File: src/rtl/md_unit_pkg.sv
// md_unit_pkg: shared definitions for the multiply/divide unit.
//   md_state_e  : FSM encodings MD_IDLE / MD_CALC / MD_FIX
//   MD_ITER     : radix-2 steps per operation
//   MD_DIV0_LO  : LO value written on divide by zero
//   md_op_t     : per-operation flags captured at launch
package md_unit_pkg;

  typedef enum logic [1:0] {
    MD_IDLE = 2'd0,
    MD_CALC = 2'd1,
    MD_FIX  = 2'd2
  } md_state_e;

  localparam int          MD_ITER    = 32;
  localparam logic [31:0] MD_DIV0_LO = 32'hFFFF_FFFF;

  // sa/sb are already qualified with "signed op", so the fix-up stage can
  // use them directly without looking at the unsigned flag again.
  typedef struct packed {
    logic is_mult;
    logic sa;
    logic sb;
    logic div0;
  } md_op_t;

endpackage

File: src/rtl/md_negate.sv
// md_negate: conditional two's-complement negate.
//   neg  : 1 = output -din, 0 = pass din through
//   din  : W-bit input
//   dout : W-bit result
// Used for operand magnitudes at launch and for sign fix-up of results.
module md_negate #(
  parameter int W = 32
) (
  input  logic         neg,
  input  logic [W-1:0] din,
  output logic [W-1:0] dout
);

  assign dout = neg ? (~din + W'(1)) : din;

endmodule

File: src/rtl/md_unit.sv
// md_unit: iterative MULT/MULTU/DIV/DIVU unit with HI/LO registers.
//   clk, rst     : clock, synchronous active-high reset
//   start        : launch request (ignored while busy)
//   is_mult      : 1 = multiply, 0 = divide
//   is_unsigned  : 1 = unsigned operation
//   op_a, op_b   : multiplicand/dividend, multiplier/divisor
//   rd_is_hi     : read select for rd_data (1 = HI, 0 = LO)
//   rd_data      : combinational HI/LO read
//   busy         : operation in flight
//   done         : one-cycle pulse when HI/LO first show the new result
// Optional feature macro: MD_EARLY_OUT_EN -- multiplies finish as soon as
// the remaining multiplier bits are all zero.
module md_unit
  import md_unit_pkg::*;
#(
  parameter int WIDTH = 32
) (
  input  logic             clk,
  input  logic             rst,
  input  logic             start,
  input  logic             is_mult,
  input  logic             is_unsigned,
  input  logic [WIDTH-1:0] op_a,
  input  logic [WIDTH-1:0] op_b,
  input  logic             rd_is_hi,
  output logic [WIDTH-1:0] rd_data,
  output logic             busy,
  output logic             done
);

  md_state_e          state_q;
  md_op_t             op_q;
  logic [WIDTH-1:0]   a_q;      // multiplicand, or dividend bits still to shift in
  logic [WIDTH-1:0]   b_q;      // remaining multiplier bits, or divisor
  logic [2*WIDTH-1:0] acc_q;    // mult: {partial hi, product lo}; div: {rem, quo}
  logic [5:0]         cnt_q;
  logic [WIDTH-1:0]   hi_q, lo_q;
  logic               busy_q, done_q;

  // ---------------- operand magnitudes at launch ----------------
  logic             sa_in, sb_in;
  logic [WIDTH-1:0] a_mag, b_mag;

  assign sa_in = ~is_unsigned & op_a[WIDTH-1];
  assign sb_in = ~is_unsigned & op_b[WIDTH-1];

  md_negate #(.W(WIDTH)) u_abs_a (.neg(sa_in), .din(op_a), .dout(a_mag));
  md_negate #(.W(WIDTH)) u_abs_b (.neg(sb_in), .din(op_b), .dout(b_mag));

  // ---------------- one radix-2 step ----------------
  // Multiply: add multiplicand into the upper half when the multiplier LSB
  // is set, then shift the 65-bit {carry, acc} right by one.
  logic [WIDTH:0]     mul_sum;
  logic [2*WIDTH-1:0] mul_next;

  assign mul_sum  = {1'b0, acc_q[2*WIDTH-1:WIDTH]} + (b_q[0] ? {1'b0, a_q} : '0);
  assign mul_next = {mul_sum, acc_q[WIDTH-1:1]};

  // Divide: shift the next dividend bit into the remainder and trial
  // subtract. The remainder is always < divisor, so the shifted value fits
  // in WIDTH+1 bits and a restore never needs its top bit.
  logic [WIDTH:0]     rem_sh, trial;
  logic [2*WIDTH-1:0] div_next;

  assign rem_sh   = {acc_q[2*WIDTH-1:WIDTH], a_q[WIDTH-1]};
  assign trial    = rem_sh - {1'b0, b_q};
  assign div_next = trial[WIDTH] ? {rem_sh[WIDTH-1:0], acc_q[WIDTH-2:0], 1'b0}
                                 : {trial[WIDTH-1:0],  acc_q[WIDTH-2:0], 1'b1};

  // ---------------- early-out ----------------
  // When no multiplier bits remain, the outstanding steps would only shift,
  // so do all of those shifts at once and finish.
  logic               eo_hit;
  logic [2*WIDTH-1:0] eo_acc;

`ifdef MD_EARLY_OUT_EN
  assign eo_hit = op_q.is_mult && (b_q == '0);
  assign eo_acc = acc_q >> (7'(MD_ITER) - {1'b0, cnt_q});
`else
  assign eo_hit = 1'b0;
  assign eo_acc = acc_q;
`endif

  // ---------------- sign fix-up ----------------
  logic [2*WIDTH-1:0] prod_fix;
  logic [WIDTH-1:0]   quo_fix, rem_fix;

  md_negate #(.W(2*WIDTH)) u_fix_prod (
    .neg(op_q.sa ^ op_q.sb), .din(acc_q), .dout(prod_fix));
  md_negate #(.W(WIDTH)) u_fix_quo (
    .neg(op_q.sa ^ op_q.sb), .din(acc_q[WIDTH-1:0]), .dout(quo_fix));
  // Remainder takes the dividend's sign. On divide by zero the remainder
  // equals |op_a|, so this also reproduces op_a in HI.
  md_negate #(.W(WIDTH)) u_fix_rem (
    .neg(op_q.sa), .din(acc_q[2*WIDTH-1:WIDTH]), .dout(rem_fix));

  // ---------------- FSM ----------------
  always_ff @(posedge clk) begin
    if (rst) begin
      state_q <= MD_IDLE;
      op_q    <= '0;
      a_q     <= '0;
      b_q     <= '0;
      acc_q   <= '0;
      cnt_q   <= '0;
      hi_q    <= '0;
      lo_q    <= '0;
      busy_q  <= 1'b0;
      done_q  <= 1'b0;
    end else begin
      done_q <= 1'b0;
      case (state_q)
        MD_IDLE: begin
          // busy is always low in IDLE, so start alone launches
          if (start) begin
            a_q          <= a_mag;
            b_q          <= b_mag;
            op_q.is_mult <= is_mult;
            op_q.sa      <= sa_in;
            op_q.sb      <= sb_in;
            op_q.div0    <= (op_b == '0);
            acc_q        <= '0;
            cnt_q        <= '0;
            busy_q       <= 1'b1;
            state_q      <= MD_CALC;
          end
        end
        MD_CALC: begin
          if (eo_hit) begin
            acc_q   <= eo_acc;
            state_q <= MD_FIX;
          end else begin
            cnt_q <= cnt_q + 6'd1;
            if (op_q.is_mult) begin
              acc_q <= mul_next;
              b_q   <= b_q >> 1;
            end else begin
              acc_q <= div_next;
              a_q   <= a_q << 1;
            end
            if (cnt_q == 6'(MD_ITER - 1))
              state_q <= MD_FIX;
          end
        end
        MD_FIX: begin
          if (op_q.is_mult) begin
            hi_q <= prod_fix[2*WIDTH-1:WIDTH];
            lo_q <= prod_fix[WIDTH-1:0];
          end else begin
            hi_q <= rem_fix;
            lo_q <= op_q.div0 ? WIDTH'(MD_DIV0_LO) : quo_fix;
          end
          done_q  <= 1'b1;
          busy_q  <= 1'b0;
          state_q <= MD_IDLE;
        end
        default: state_q <= MD_IDLE;
      endcase
    end
  end

  assign rd_data = rd_is_hi ? hi_q : lo_q;
  assign busy    = busy_q;
  assign done    = done_q;

endmodule

File: config.mk
export PLATFORM = asap7
export DESIGN_NAME = md_unit
export DESIGN_NICKNAME = d
export VERILOG_FILES = /design/src/rtl/md_unit_pkg.sv /design/src/rtl/md_negate.sv /design/src/rtl/md_unit.sv
export SDC_FILE = /design/constraint.sdc
export NUM_CORES = 1
export LEC_CHECK = 0
export BUFFER_PORTS_ARGS = -buffer_cell BUFx2_ASAP7_75t_R
export CAP_MARGIN = 0
export CORE_UTILIZATION = 53
export CORNER = WC
export CTS_CLUSTER_DIAMETER = 25
export CTS_CLUSTER_SIZE = 40
export DETAILED_ROUTE_END_ITERATION = 10
export GPL_TIMING_DRIVEN = 0
export MAX_ROUTING_LAYER = M5
export PLACE_DENSITY = 0.77
export SLEW_MARGIN = 20
export SYNTH_ARGS = -nofsm -noshare
export SYNTH_HDL_FRONTEND = slang
export SYNTH_SLANG_ARGS = --single-unit
File: constraint.sdc
# times in ps, capacitances in fF
create_clock -name clk -period 1009 [get_ports clk]
set_input_delay 100.9 -clock clk [delete_from_list [all_inputs] [get_ports clk]]
set_output_delay 100.9 -clock clk [all_outputs]
set_load 2 [all_outputs]
# After elaboration in Yosys (flattened, before gate mapping)
# Cells that the tools add are included.
# W data, S select, Z words.
[word_totals] regBits=206 mem_bits_rw=0 output_inout_bits=34 input_bits=70 wordCells=75 latchBits=0 romBits=0 mem_count=0
[classes] n_shift=0 n_mul=0 n_addsub=8 n_reduce_logical=10 n_bitwise=9 div=0 n_eq_ne=7 magnitude_cmp=0 muxes=28
[ops] op="$mux W32" n=13
[ops] op="$mux W64" n=4
[ops] op="$add A32 B1 Y32 const B" n=4
[ops] op="$not A32 Y32" n=4
[ops] op="$pmux W32 S2" n=2
[ops] op="$pmux W64 S2" n=1
[ops] op="$add A64 B1 Y64 const B" n=1
[ops] op="$not A64 Y64" n=1
[ops] op="$add A32 B32 Y33" n=1
[ops] op="$sub A33 B32 Y33" n=1
[ops] op="$logic_not A32 Y1" n=1
[ops] op="$pmux W6 S2" n=1
[ops] op="$ne A2 B2 Y1 const B" n=4
[ops] op="$reduce_and A2 Y1" n=4
[ops] op="$add A6 B1 Y6 const B" n=1
[ops] op="$eq A6 B5 Y1 const B" n=1
[ops] op="$mux W6" n=1
[ops] op="$reduce_and A3 Y1" n=2
[ops] op="$mux W2" n=2
[ops] op="$pmux W2 S2" n=1
[ops] op="$reduce_bool A2 Y1" n=2
[ops] op="$and A1 B1 Y1" n=2
[ops] op="$eq A2 B1 Y1 const B" n=1
[ops] op="$eq A2 B2 Y1 const B" n=1
[ops] op="other kinds (5)" n=6

# Longest topological paths before layout
# Gate-level depths: netlist (run 1).
[logic_depth] depth_word=5 depth_mapped=20 mapped_depth_nobuf=12

# By module
# Synthesis (run 1) repeated with hierarchy kept, for this count alone.
[hier_totals] hier_cells=2659 hier_area_um2=330.427
[by_module_without_submodules] mod="md_unit" instances=1 area_each_um2=249.464 cells_per_inst=1985 seq_area_each_um2=60.070
[by_module_without_submodules] mod="md_negate (u_abs_a ...)" instances=4 area_each_um2=13.195 cells_per_inst=108 seq_area_each_um2=0.000
[by_module_without_submodules] mod="md_negate (u_fix_prod)" instances=1 area_each_um2=28.183 cells_per_inst=242 seq_area_each_um2=0.000

# Worst setup path after synthesis (run 1)
# OpenSTA, ideal clock, no wires.
[synth_timing] path_type="flip-flop to flip-flop" startpoint="register b_q[0]" endpoint="register acc_q[63]" path_buffers=8 setup_time_ps=27.6 path_stages_with_launch=21 arrival_ps=905.3 period_less_slack_ps=932.8 t_required_ps=981.4 slack_ps=76.2 path_cell_list="DFFHQNx1 BUFx3 BUFx2 BUFx3 BUFx3 BUFx2 BUFx2 OR3x1 BUFx2 FAx1 INVx1 OR4x1 OA21x2 AO21x1 AO21x1 OAI21x1 AOI21x1 AO21x1 OAI21x1 OA211x2 BUFx2"
[synth_via] elab_chain_cells=4 elab_cells_between_ends=6 cone_classes="add/sub (2); mux (4)"
[synth_rtl] element="start, declared" line="md_unit.sv:34" rtl="logic [WIDTH-1:0] b_q;"
[synth_rtl] element="start signal, assigned" line="md_unit.sv:117" rtl="b_q <= b_mag;"
[synth_rtl] element="start signal, assigned" line="md_unit.sv:136" rtl="b_q <= b_q >> 1;"
[synth_rtl] element="$sub A33 B32 Y33 / $mux W32 (equally long branches)" line="md_unit.sv:66, md_unit.sv:56"
[synth_rtl] element="$mux W64 / $add A32 B32 Y33 (equally long branches)" line="md_unit.sv:67, md_unit.sv:56"
[synth_rtl] element="$mux W64 (*)" line="md_unit.sv:134" rtl="if (op_q.is_mult) begin"
[synth_rtl] element="$pmux W64 S2 (*)" line="md_unit.sv:112" rtl="case (state_q)"
[synth_rtl] element="end signal, assigned" line="md_unit.sv:130" rtl="acc_q <= eo_acc;"
[synth_rtl] element="end signal, assigned" line="md_unit.sv:135" rtl="acc_q <= mul_next;"
[synth_rtl] element="end signal, assigned" line="md_unit.sv:138" rtl="acc_q <= div_next;"
[synth_rtl] element="end, declared" line="md_unit.sv:35" rtl="logic [2*WIDTH-1:0] acc_q;"
# Every way passes the cells marked *; elsewhere a longest branch is shown, timed or not.
# A chain may end at the register's enable or synchronous reset.

# Worst setup path after layout (run 1)
# Ends and elaborated chain as after synthesis.

==> results.cfg, run 1 <==
[outcome]
status = finished clean

[place]
gp_congestion = 0.747
hpwl_microns = 6490
placed_cell_area_sq_um = 295
numPortBuffers = 102

[die]
die_width_microns = 25.1
core.rowCount = 85
start_util_pct = 53.4
dieArea_sq_um = 630
num_io_pins = 104
core_sq_um = 529
die_h_microns = 25.1

[synth]
seq_area_frac_synth_pct = 21.3
synth_cell_types = 42
synth_area_sq_um = 283
ys_ff_latch = 206
syn_inst = 2412
syn_nets = 2484
ys_warn_count = 1
avgSynthCellArea_sq_um = 0.117

[critical_path]
cp.arrival_ps = 1077
critPathLaunchType = flip-flop
slowest_stage = DFFHQNx1
r2r-start = b_q[0]
reg2regPathDepth = 18
rrSetupSlack_ps = 27
cp.required_ps = 1104
crit_start = b_q[0]
cp_cell_sequence = BUFx3, BUFx2, BUFx3, BUFx6f, OR3x1, BUFx2, FAx1, INVx1, OR4x1, OA21x2, AO21x1, AO21x1, OAI21x1, AOI21x1, AO21x1, OAI21x1, OA211x2, BUFx2
critPathMaxStageDelay_ps = 85
criticalPathCategory = flip-flop to flip-flop
end_kind = flip-flop
critPathMaxFanout = 28
r2r-end = acc_q[63]

[clocking]
clock_tree.buffer_depth = 3
numCtsBuffers = 9
hold_buffers = 0
cts_tree = done
cts_resized = 0
ctsRootBufferMaster = BUFx8
htreeDepth = 1
cts.clk_slew.worst_paths_ps = 39
clock_latency_ps = 115
post-cts-setup-buffers = 0
clock_sinks = 206

[power]
powerDensity_nw_per_um2 = 3080
leakagePower_nw = 3960
p_total_mw = 0.916
vdd_drop_max_uv = 1710

[drt]
first_iter_violations = 695
drtPass1Iterations = 6
vias = 23434
route.antenna.remaining_nets = 0
drc = 0
wl_microns = 7940
drt-wirelength-per-cell_microns = 2.95
viasPerCell = 8.71

[timing]
hold_viol_final = 0
fmax_ghz = 1.02
finalCriticalPeriod_ps = 982
rsz0062_at_grt = no
period_share_pct = 97.3
final-setup-viol-count = 0
tightest_slew_ps = 159
slew_viol_final = 0
clock_skew_ps = 15.5
maxSlewHeadroom_pct = 50.4

[job]
cap_viol_max_count = 0

[layout]
layout_commonest_cell = BUFx2
finish.instance_area_sq_um = 298
area_growth_pct = 5.42
num_antenna_cells = 0
fin_nets = 2595
drive_gt1_share_pct = 46.8
final_cell_mix = BUFx2, AO21x1, DFFHQNx1
fillers = 2746

[min_path]
holdPathStages = 3
hold_class = input pin to flip-flop
hold-path-endpoint = busy
worstHoldStart = start

[grt]
grt_max_degree = 41
track_usage_pct = 18.8
grt_pass1_vias = 20063
gr-total-overflow = 0
grt_first_pass_wirelength_microns = 11600
## cell usage after synthesis, drive strengths merged
library cell	n	area [sq um]
DFFHQN	206	60.1
AOI21	33	3.85
OA31	4	0.875
AOI22	3	0.437
AND3	103	9.01
OAI22	4	0.583
OR4	17	1.74
AND5	18	2.10
NOR3	3	0.481
AND4	36	3.67
OR5	12	1.40
OA21	136	13.9
AO31	6	1.40
XNOR2	188	30.4
OA222	2	0.350
NAND3	5	0.802
AO211	8	1.87
INV	179	7.83
OR3	115	10.1
AND2	157	13.8
MAJ	41	5.38
NOR2	111	9.77
AO32	25	2.92
NAND2	132	11.5
XOR2	59	9.46
AOI221	2	0.408
AO22	10	1.31
BUF	258	18.9
AO222	19	3.32
OAI21	42	4.90
AO221	44	6.42
OA22	10	1.46
AOI211	8	1.40
FA	2	0.408
AO21	218	19.1
OR2	56	4.90
OA211	139	16.2
OA221	1	0.233
## worst max-delay path: cells and delay by family, from the launching register on
family                   cells  cell delay, ps
AO/OA/AOI/OAI                8             342
adder cells (fa/ha/maj)      1              51
buffers and inverters        7             345
flip-flops                   1              85
AND/OR/NAND/NOR              2             120
## registers in the layout, indices dropped and copies added (netlist names)
| register | count |
|---|---|
| a_q | 32 |
| b_q | 32 |
| acc_q | 64 |
| done | 1 |
| op_q | 4 |
| cnt_q | 6 |
| hi_q | 32 |
| lo_q | 32 |
| state_q | 2 |
| busy | 1 |
## routing by layer
metal  wire length (microns)  part of all wire, %  GRT usage (%)  vias up
M1                         -                    -              -     8569
M5                       199                  2.5           2.45        0
M2                      2800                   35           35.0    12567
M3                      3690                   46           28.6     2137
M7                         0                    0              -        -
M4                      1260                   16           4.25      161
M6                         0                    0              -        0
## worst max-delay path by stage
stage | end | depth (start not counted) | slack, ps
after global routing | acc_q[63] | 18 | 5
after detailed placement | acc_q[63] | 20 | -88
final | acc_q[63] | 18 | 27
after floorplan | acc_q[63] | 20 | 76
after CTS | acc_q[63] | 18 | 9
after global placement | acc_q[63] | 20 | -82
## power breakdown
group | internal [mW] | switching (mW)
clock network | 0.0425 | 0.0641
logic | 0.309 | 0.270
registers | 0.211 | 0.0153
total | 0.563 | 0.350
## cell type report
class / instances / area, sq um / area share [%]
clock buffer: 9 / 2.45 / 0.822
inverter: 179 / 7.83 / 2.63
buffer: 256 / 18.8 / 6.32
multi-input combinational: 1769 / 196 / 65.7
sequential: 206 / 60.1 / 20.2
clock inverter: 1 / 0.554 / 0.186
timing repair buffer: 102 / 7.44 / 2.50
tap: 170 / 4.96 / 1.66
## stage by stage
| step | hold slack (ps) | worst slack (ps) | util [%] | setup TNS, ps | cells |
|---|---|---|---|---|---|
| 3_3_place_gp | 80.1 | -81.9 | 55.7 | -325 | 2684 |
| 4_1_cts | 46.1 | 9.21 | 56.3 | 0 | 2692 |
| 2_1_floorplan | 77.9 | 76.2 | - | 0 | 2412 |
| 6_report | 44.4 | 27.5 | 56.3 | 0 | 2692 |
| 5_1_grt | 44.7 | 4.96 | 56.3 | 0 | 2692 |
| 3_5_place_dp | 81.3 | -87.8 | 55.7 | -370 | 2684 |
## cell families (layout without fill, tap and decap cells)
family                     after synthesis  after routing  share of synthesized area (%)
AOI/OAI and AO/OA                      714            714                           28.6
xor gates and xnor gates               247            247                           14.1
adders and majority gates               43             43                           2.05
buffers and inverters                  437            547                           9.47
DFF                                    206            206                           21.3
and+or+nand+nor                        765            765                           24.5
(Power assumes the default switching activity.)
==> run 2, diff against run 1 <==
--- a/config.mk
+++ b/config.mk
@@ -18,4 +18,7 @@
 export SLEW_MARGIN = 20
 export SYNTH_ARGS = -nofsm -noshare
 export SYNTH_HDL_FRONTEND = slang
+export SYNTH_HIERARCHICAL = 1
+export SYNTH_MINIMUM_KEEP_SIZE = 0
 export SYNTH_SLANG_ARGS = --single-unit
+export TNS_END_PERCENT = 1
==> run 2 against run 1 <==
Combinational power up 21%. Critical path type unchanged. Largest power group unchanged. Final area up 16%. Register-to-register slack worse by 4 ps. Non-clock buffer count down 1. First-iteration DRC count down 13%. Die area up 16%.
==> results.cfg, run 2 <==
[outcome]
status = finished clean

[timing]
clock_skew_ps = 14.0
final-setup-viol-count = 0
hold_viol_final = 0
period_share_pct = 97.7
fin_ws_ps = 23.0
finalCriticalPeriod_ps = 986
fmax_ghz = 1.01
maxSlewHeadroom_pct = 20.8
finalSetupTns_ps = 0
slew_viol_final = 0
rsz0062_at_grt = no
tightest_slew_ps = 253

[synth]
synth.top_cell.area_share_pct = 18.2
synth_largest_area_cell = DFFHQNx1
ys_warn_count = 37
synth_area_sq_um = 330
avgSynthCellArea_sq_um = 0.124
yosysMostFrequentCell = BUFx2
synthArstFlopShare_pct = 0
syn_inst = 2659
synth_top_flop_cell = DFFHQNx1
seq_area_frac_synth_pct = 18.2
synth_area_leaders = DFFHQNx1, XNOR2x2, XOR2x2
synth_common_cells = BUFx2, DFFHQNx1, NAND2x1
ys_ff_latch = 206
synth_cell_types = 51
syn_nets = 2731

[die]
die_width_microns = 27.0
start_util_pct = 53.4
core.rowCount = 92
core_sq_um = 618
dieArea_sq_um = 727
num_io_pins = 104
die_h_microns = 27.0

[clocking]
clock_latency_ps = 117
clock_sinks = 206
numCtsBuffers = 9
ctsRootBufferMaster = BUFx8
clock_tree.buffer_depth = 3
hold_buffers = 0
cts.clk_slew.worst_paths_ps = 40
cts_tree = done
htreeDepth = 1

[critical_path]
crit_buf_inv = 5
cp.required_ps = 1102
cp_top_family = compound AO/OA/AOI/OAI gates
critPathMaxFanout = 28
slowest_stage = DFFHQNx1
end_kind = flip-flop
cp.arrival_ps = 1079
criticalPathCategory = flip-flop to flip-flop
critPathLaunchType = flip-flop
critPathMaxStageDelay_ps = 95
cp_cell_sequence = BUFx3, BUFx3, BUFx4f, BUFx6f, OR3x1, FAx1, INVx1, AO21x1, OA33x2, AO22x1, AO21x1, OA211x2, OA221x2, OA21x2, XOR2x2, AO221x1

[drt]
viasPerCell = 8.93
vias = 26437
drt-wirelength-per-cell_microns = 2.95
routed-wl-m3_microns = 4400
wl_m4_microns = 1010
first_iter_violations = 607
wl_microns = 8720
drtPass1Iterations = 4
route.antenna.remaining_nets = 0
drt-m2-wl_microns = 3010
drc = 0

[power]
p_total_mw = 1.04
leakagePower_nw = 4350
powerDensity_nw_per_um2 = 3010
vdd_drop_max_uv = 1400

[place]
hpwl_microns = 6960
gp_congestion = 0.719
numPortBuffers = 102
place_ws_ps = -121

[grt]
grt_pass1_vias = 23385
gr-total-overflow = 0
track_usage_pct = 17.8
grt_max_degree = 41
grt_first_pass_wirelength_microns = 12800

[layout]
area_growth_pct = 4.99
final_cell_mix = BUFx2, DFFHQNx1, NAND2x1
largest-register = acc_q
largest_reg_flops = 64
drive_gt1_share_pct = 49.6
num_antenna_cells = 0
fin_nets = 2849
fillers = 3137
layout_commonest_cell = BUFx2

[job]
cap_viol_max_count = 0

[min_path]
hold_class = input pin to flip-flop
-- run 2: per-stage QoR --
| step | util (%) | area (sq um) | instances | hold slack (ps) |
|---|---|---|---|---|
| 2_1_floorplan | - | 330 | 2659 | 74.7 |
| 3_3_place_gp | 55.5 | 343 | 2945 | 77.2 |
| 3_5_place_dp | 55.6 | 344 | 2949 | 78.0 |
| 4_1_cts | 56.1 | 347 | 2957 | 43.3 |
| 5_1_grt | 56.1 | 347 | 2960 | 44.8 |
| 6_report | 56.1 | 347 | 2960 | 46.0 |
-- run 2: cells by family after synthesis --
logic type               count (synthesis)  share of synthesized area [%]
AND/OR/NAND/NOR                        864                           24.3
flip-flops                             206                           18.2
adder cells (fa/ha/maj)                 33                           1.35
AO/OA/AOI/OAI                          836                           31.9
buffers and inverters                  383                           7.79
XOR/XNOR                               337                           16.5
-- run 2: layout make-up --
type / instances / area, sq um / area share, %
buffer: 248 / 19.5 / 5.62
clock buffer: 9 / 2.45 / 0.706
clock inverter: 1 / 0.554 / 0.160
inverter: 133 / 6.21 / 1.79
multi-input combinational: 2070 / 245 / 70.5
sequential: 206 / 60.1 / 17.3
tap: 184 / 5.37 / 1.55
timing repair buffer: 109 / 8.15 / 2.35
-- run 2: worst paths after layout --
path,from,to,slack (ps),cells after the start
max,b_q[0],acc_q[53],23,16
min,start,busy,46,3
max reg2reg,b_q[0],acc_q[53],23,16
min reg2reg,lo_q[23],lo_q[23],78,1
-- run 2: what timing repair did --
item,in CTS,in global routing
gates cloned,0,0
resized for setup,3,3
setup buffers,0,1
pin swaps,0,1
setup endpoints to repair,11,2
-- run 2: tightest hold or removal path, delay by kind of cell --
kind                   cells  cell delay, ps
AND/OR/NAND/NOR            1              32
buffers and inverters      1              29
AO/OA/AOI/OAI              1              19
-- run 2: routing by layer --
metal | track usage [%] | share of wire, %
M5 | 3.08 | 3.6
M6 | - | 0
M7 | - | 0
M2 | 30.4 | 35
M3 | 29.4 | 50
M4 | 3.28 | 12
-- run 2: report_power, final --
part / internal [mW] / leakage (nW) / switching, mW
clock: 0.0425 / 59.4 / 0.0644
combinational: 0.367 / 3740 / 0.336
sequential: 0.214 / 545 / 0.0144
total: 0.623 / 4350 / 0.415
==> run 3, diff against run 2 <==
--- a/config.mk
+++ b/config.mk
@@ -9,6 +9,7 @@
 export CAP_MARGIN = 0
 export CORE_UTILIZATION = 53
 export CORNER = WC
+export CTS_BUF_LIST = BUFx16f_ASAP7_75t_R
 export CTS_CLUSTER_DIAMETER = 25
 export CTS_CLUSTER_SIZE = 40
 export DETAILED_ROUTE_END_ITERATION = 10
==> run 3 against run 2 <==
Final cell count did not move. Via count rose by 0.34%. Utilization is 0.071 points higher. Highest routed layer unchanged. Clock power is 8% higher. Critical endpoint unchanged. Largest power group unchanged. Critical path type unchanged. Largest cell class unchanged.
==> results.cfg, run 3 (synthesized netlist as in run 2, its figures left out) <==
[critical_path]
critPathMaxFanout = 28
critPathMaxStageDelay_ps = 94
cp.arrival_ps = 1053
end_kind = flip-flop
slowest_stage = DFFHQNx1
r2r-end = acc_q[53]
cp_cell_sequence = BUFx3, BUFx3, BUFx4f, BUFx6f, OR3x1, FAx1, INVx1, AO21x1, OA33x2, AO22x1, AO21x1, OA211x2, OA221x2, OA21x2, XOR2x2, AO221x1
criticalPathCategory = flip-flop to flip-flop
cp.required_ps = 1086
r2r-start = b_q[0]
reg2regPathDepth = 16
rrSetupSlack_ps = 32
critPathLaunchType = flip-flop

[grt]
track_usage_pct = 17.8
grt_first_pass_wirelength_microns = 12800
gr-total-overflow = 0
grt_pass1_vias = 23396
grt_max_degree = 41

[layout]
final_cell_mix = BUFx2, DFFHQNx1, NAND2x1
fillers = 3136
drive_gt1_share_pct = 49.6
finish.instance_area_sq_um = 347
largest-register = acc_q
layout_commonest_cell = BUFx2
area_growth_pct = 5.12
num_antenna_cells = 0
largest_reg_flops = 64
fin_util_pct = 56.2
fin_nets = 2849

[power]
pwr-share-comb_pct = 67.2
powerDensity_nw_per_um2 = 3030
leakagePower_nw = 4360
p_seq_share_pct = 21.8
cell_internal_pwr_mw = 0.632
sw_frac_of_total_pct = 39.5
vdd_drop_max_uv = 1410
p_sw_mw = 0.416
power_frac_clock_pct = 11.1

[min_path]
hold_class = input pin to flip-flop
worstHoldStart = start
holdPathStages = 3
hold-path-endpoint = busy

[timing]
finalCriticalPeriod_ps = 977
clock_skew_ps = 13.2
hold_viol_final = 0
tightest_slew_ps = 252
maxSlewHeadroom_pct = 21.2
slew_viol_final = 0
rsz0062_at_grt = no
fmax_ghz = 1.02
period_share_pct = 96.8
finalSetupTns_ps = 0
final-setup-viol-count = 0

[die]
core_sq_um = 618
core.rowCount = 92
dieArea_sq_um = 727
die_width_microns = 27.0
num_io_pins = 104
start_util_pct = 53.4
die_h_microns = 27.0

[place]
gp_congestion = 0.719
numPortBuffers = 102
placed_cell_area_sq_um = 344
hpwl_microns = 6960

[drt]
route.antenna.remaining_nets = 0
first_iter_violations = 738
wl_microns = 8710
drt-wirelength-per-cell_microns = 2.94
viasPerCell = 8.96
vias = 26526
drtPass1Iterations = 6
drc = 0

[outcome]
status = finished clean

[clocking]
numCtsBuffers = 9
cts_tree = done
ctsRootBufferMaster = BUFx16f
clock_sinks = 206
cts.clk_slew.worst_paths_ps = 39
clock_latency_ps = 100
htreeDepth = 1
clock_tree.buffer_depth = 3

[job]
cap_viol_max_count = 0
## run 3: changes by cell type in the layout (fill, tap and decap cells not counted)
cell and change:
BUFx16f +3, BUFx8 -3
## run 3: worst max-delay path by stage
stage	cells after the start	to	start
floorplan	18	acc_q[53]	b_q[0]
CTS	16	acc_q[53]	b_q[0]
global route	16	acc_q[53]	b_q[0]
global placement	18	acc_q[53]	b_q[0]
finish	16	acc_q[53]	b_q[0]
detailed placement	18	acc_q[53]	b_q[0]
## run 3: layer usage
| layer | vias to the layer above | global-route usage (%) | wire (microns) |
|---|---|---|---|
| M5 | 0 | 3.13 | 314 |
| M1 | 9751 | - | - |
| M2 | 14534 | 30.3 | 2980 |
| M7 | - | - | 0 |
| M6 | 0 | - | 0 |
| M4 | 230 | 3.39 | 1030 |
| M3 | 2011 | 29.4 | 4380 |
## run 3: layout make-up
class	count	area [sq um]	share of cell area, %
inverters	133	6.21	1.79
repair buffers	109	8.15	2.35
flip-flops and latches	206	60.1	17.3
clock buffers	9	2.89	0.831
multi-input cells	2070	245	70.4
well taps	184	5.37	1.54
plain buffers	248	19.5	5.61
clock inverters	1	0.554	0.160
## run 3: timing repair
item / 4_1_cts / 5_1_grt
gates resized for setup: 3 / 3
hold buffers: 0 / 0
setup buffers: 0 / 1
pin swaps: 0 / 1
setup endpoints to repair: 11 / 2
## run 3: power by group through the flow
stage	clock (mW)	combinational [mW]	sequential (mW)
CTS	0.116	0.695	0.229
detailed placement	0	0.694	0.236
finish	0.116	0.707	0.229
floorplan	0	0.606	0.233
global placement	0	0.686	0.236
global route	0.121	0.723	0.229
## run 3: stage by stage
step	total power [mW]	instances	setup slack (ps)	hold slack (ps)
after floorplan	0.839	2659	27.8	74.7
after global placement	0.922	2945	-114	77.2
after detailed placement	0.930	2949	-121	78.0
after CTS	1.04	2957	5.59	60.2
after global routing	1.07	2960	5.33	64.2
final	1.05	2960	32.4	62.6
## run 3: critical path, delay by kind of cell (launching register included)
| family | cells | cell delay (ps) |
|---|---|---|
| buf+inv | 5 | 250 |
| fa+ha+maj | 1 | 51 |
| compound gates | 8 | 423 |
| flops | 1 | 94 |
| xor+xnor | 1 | 50 |
| simple gates | 1 | 72 |
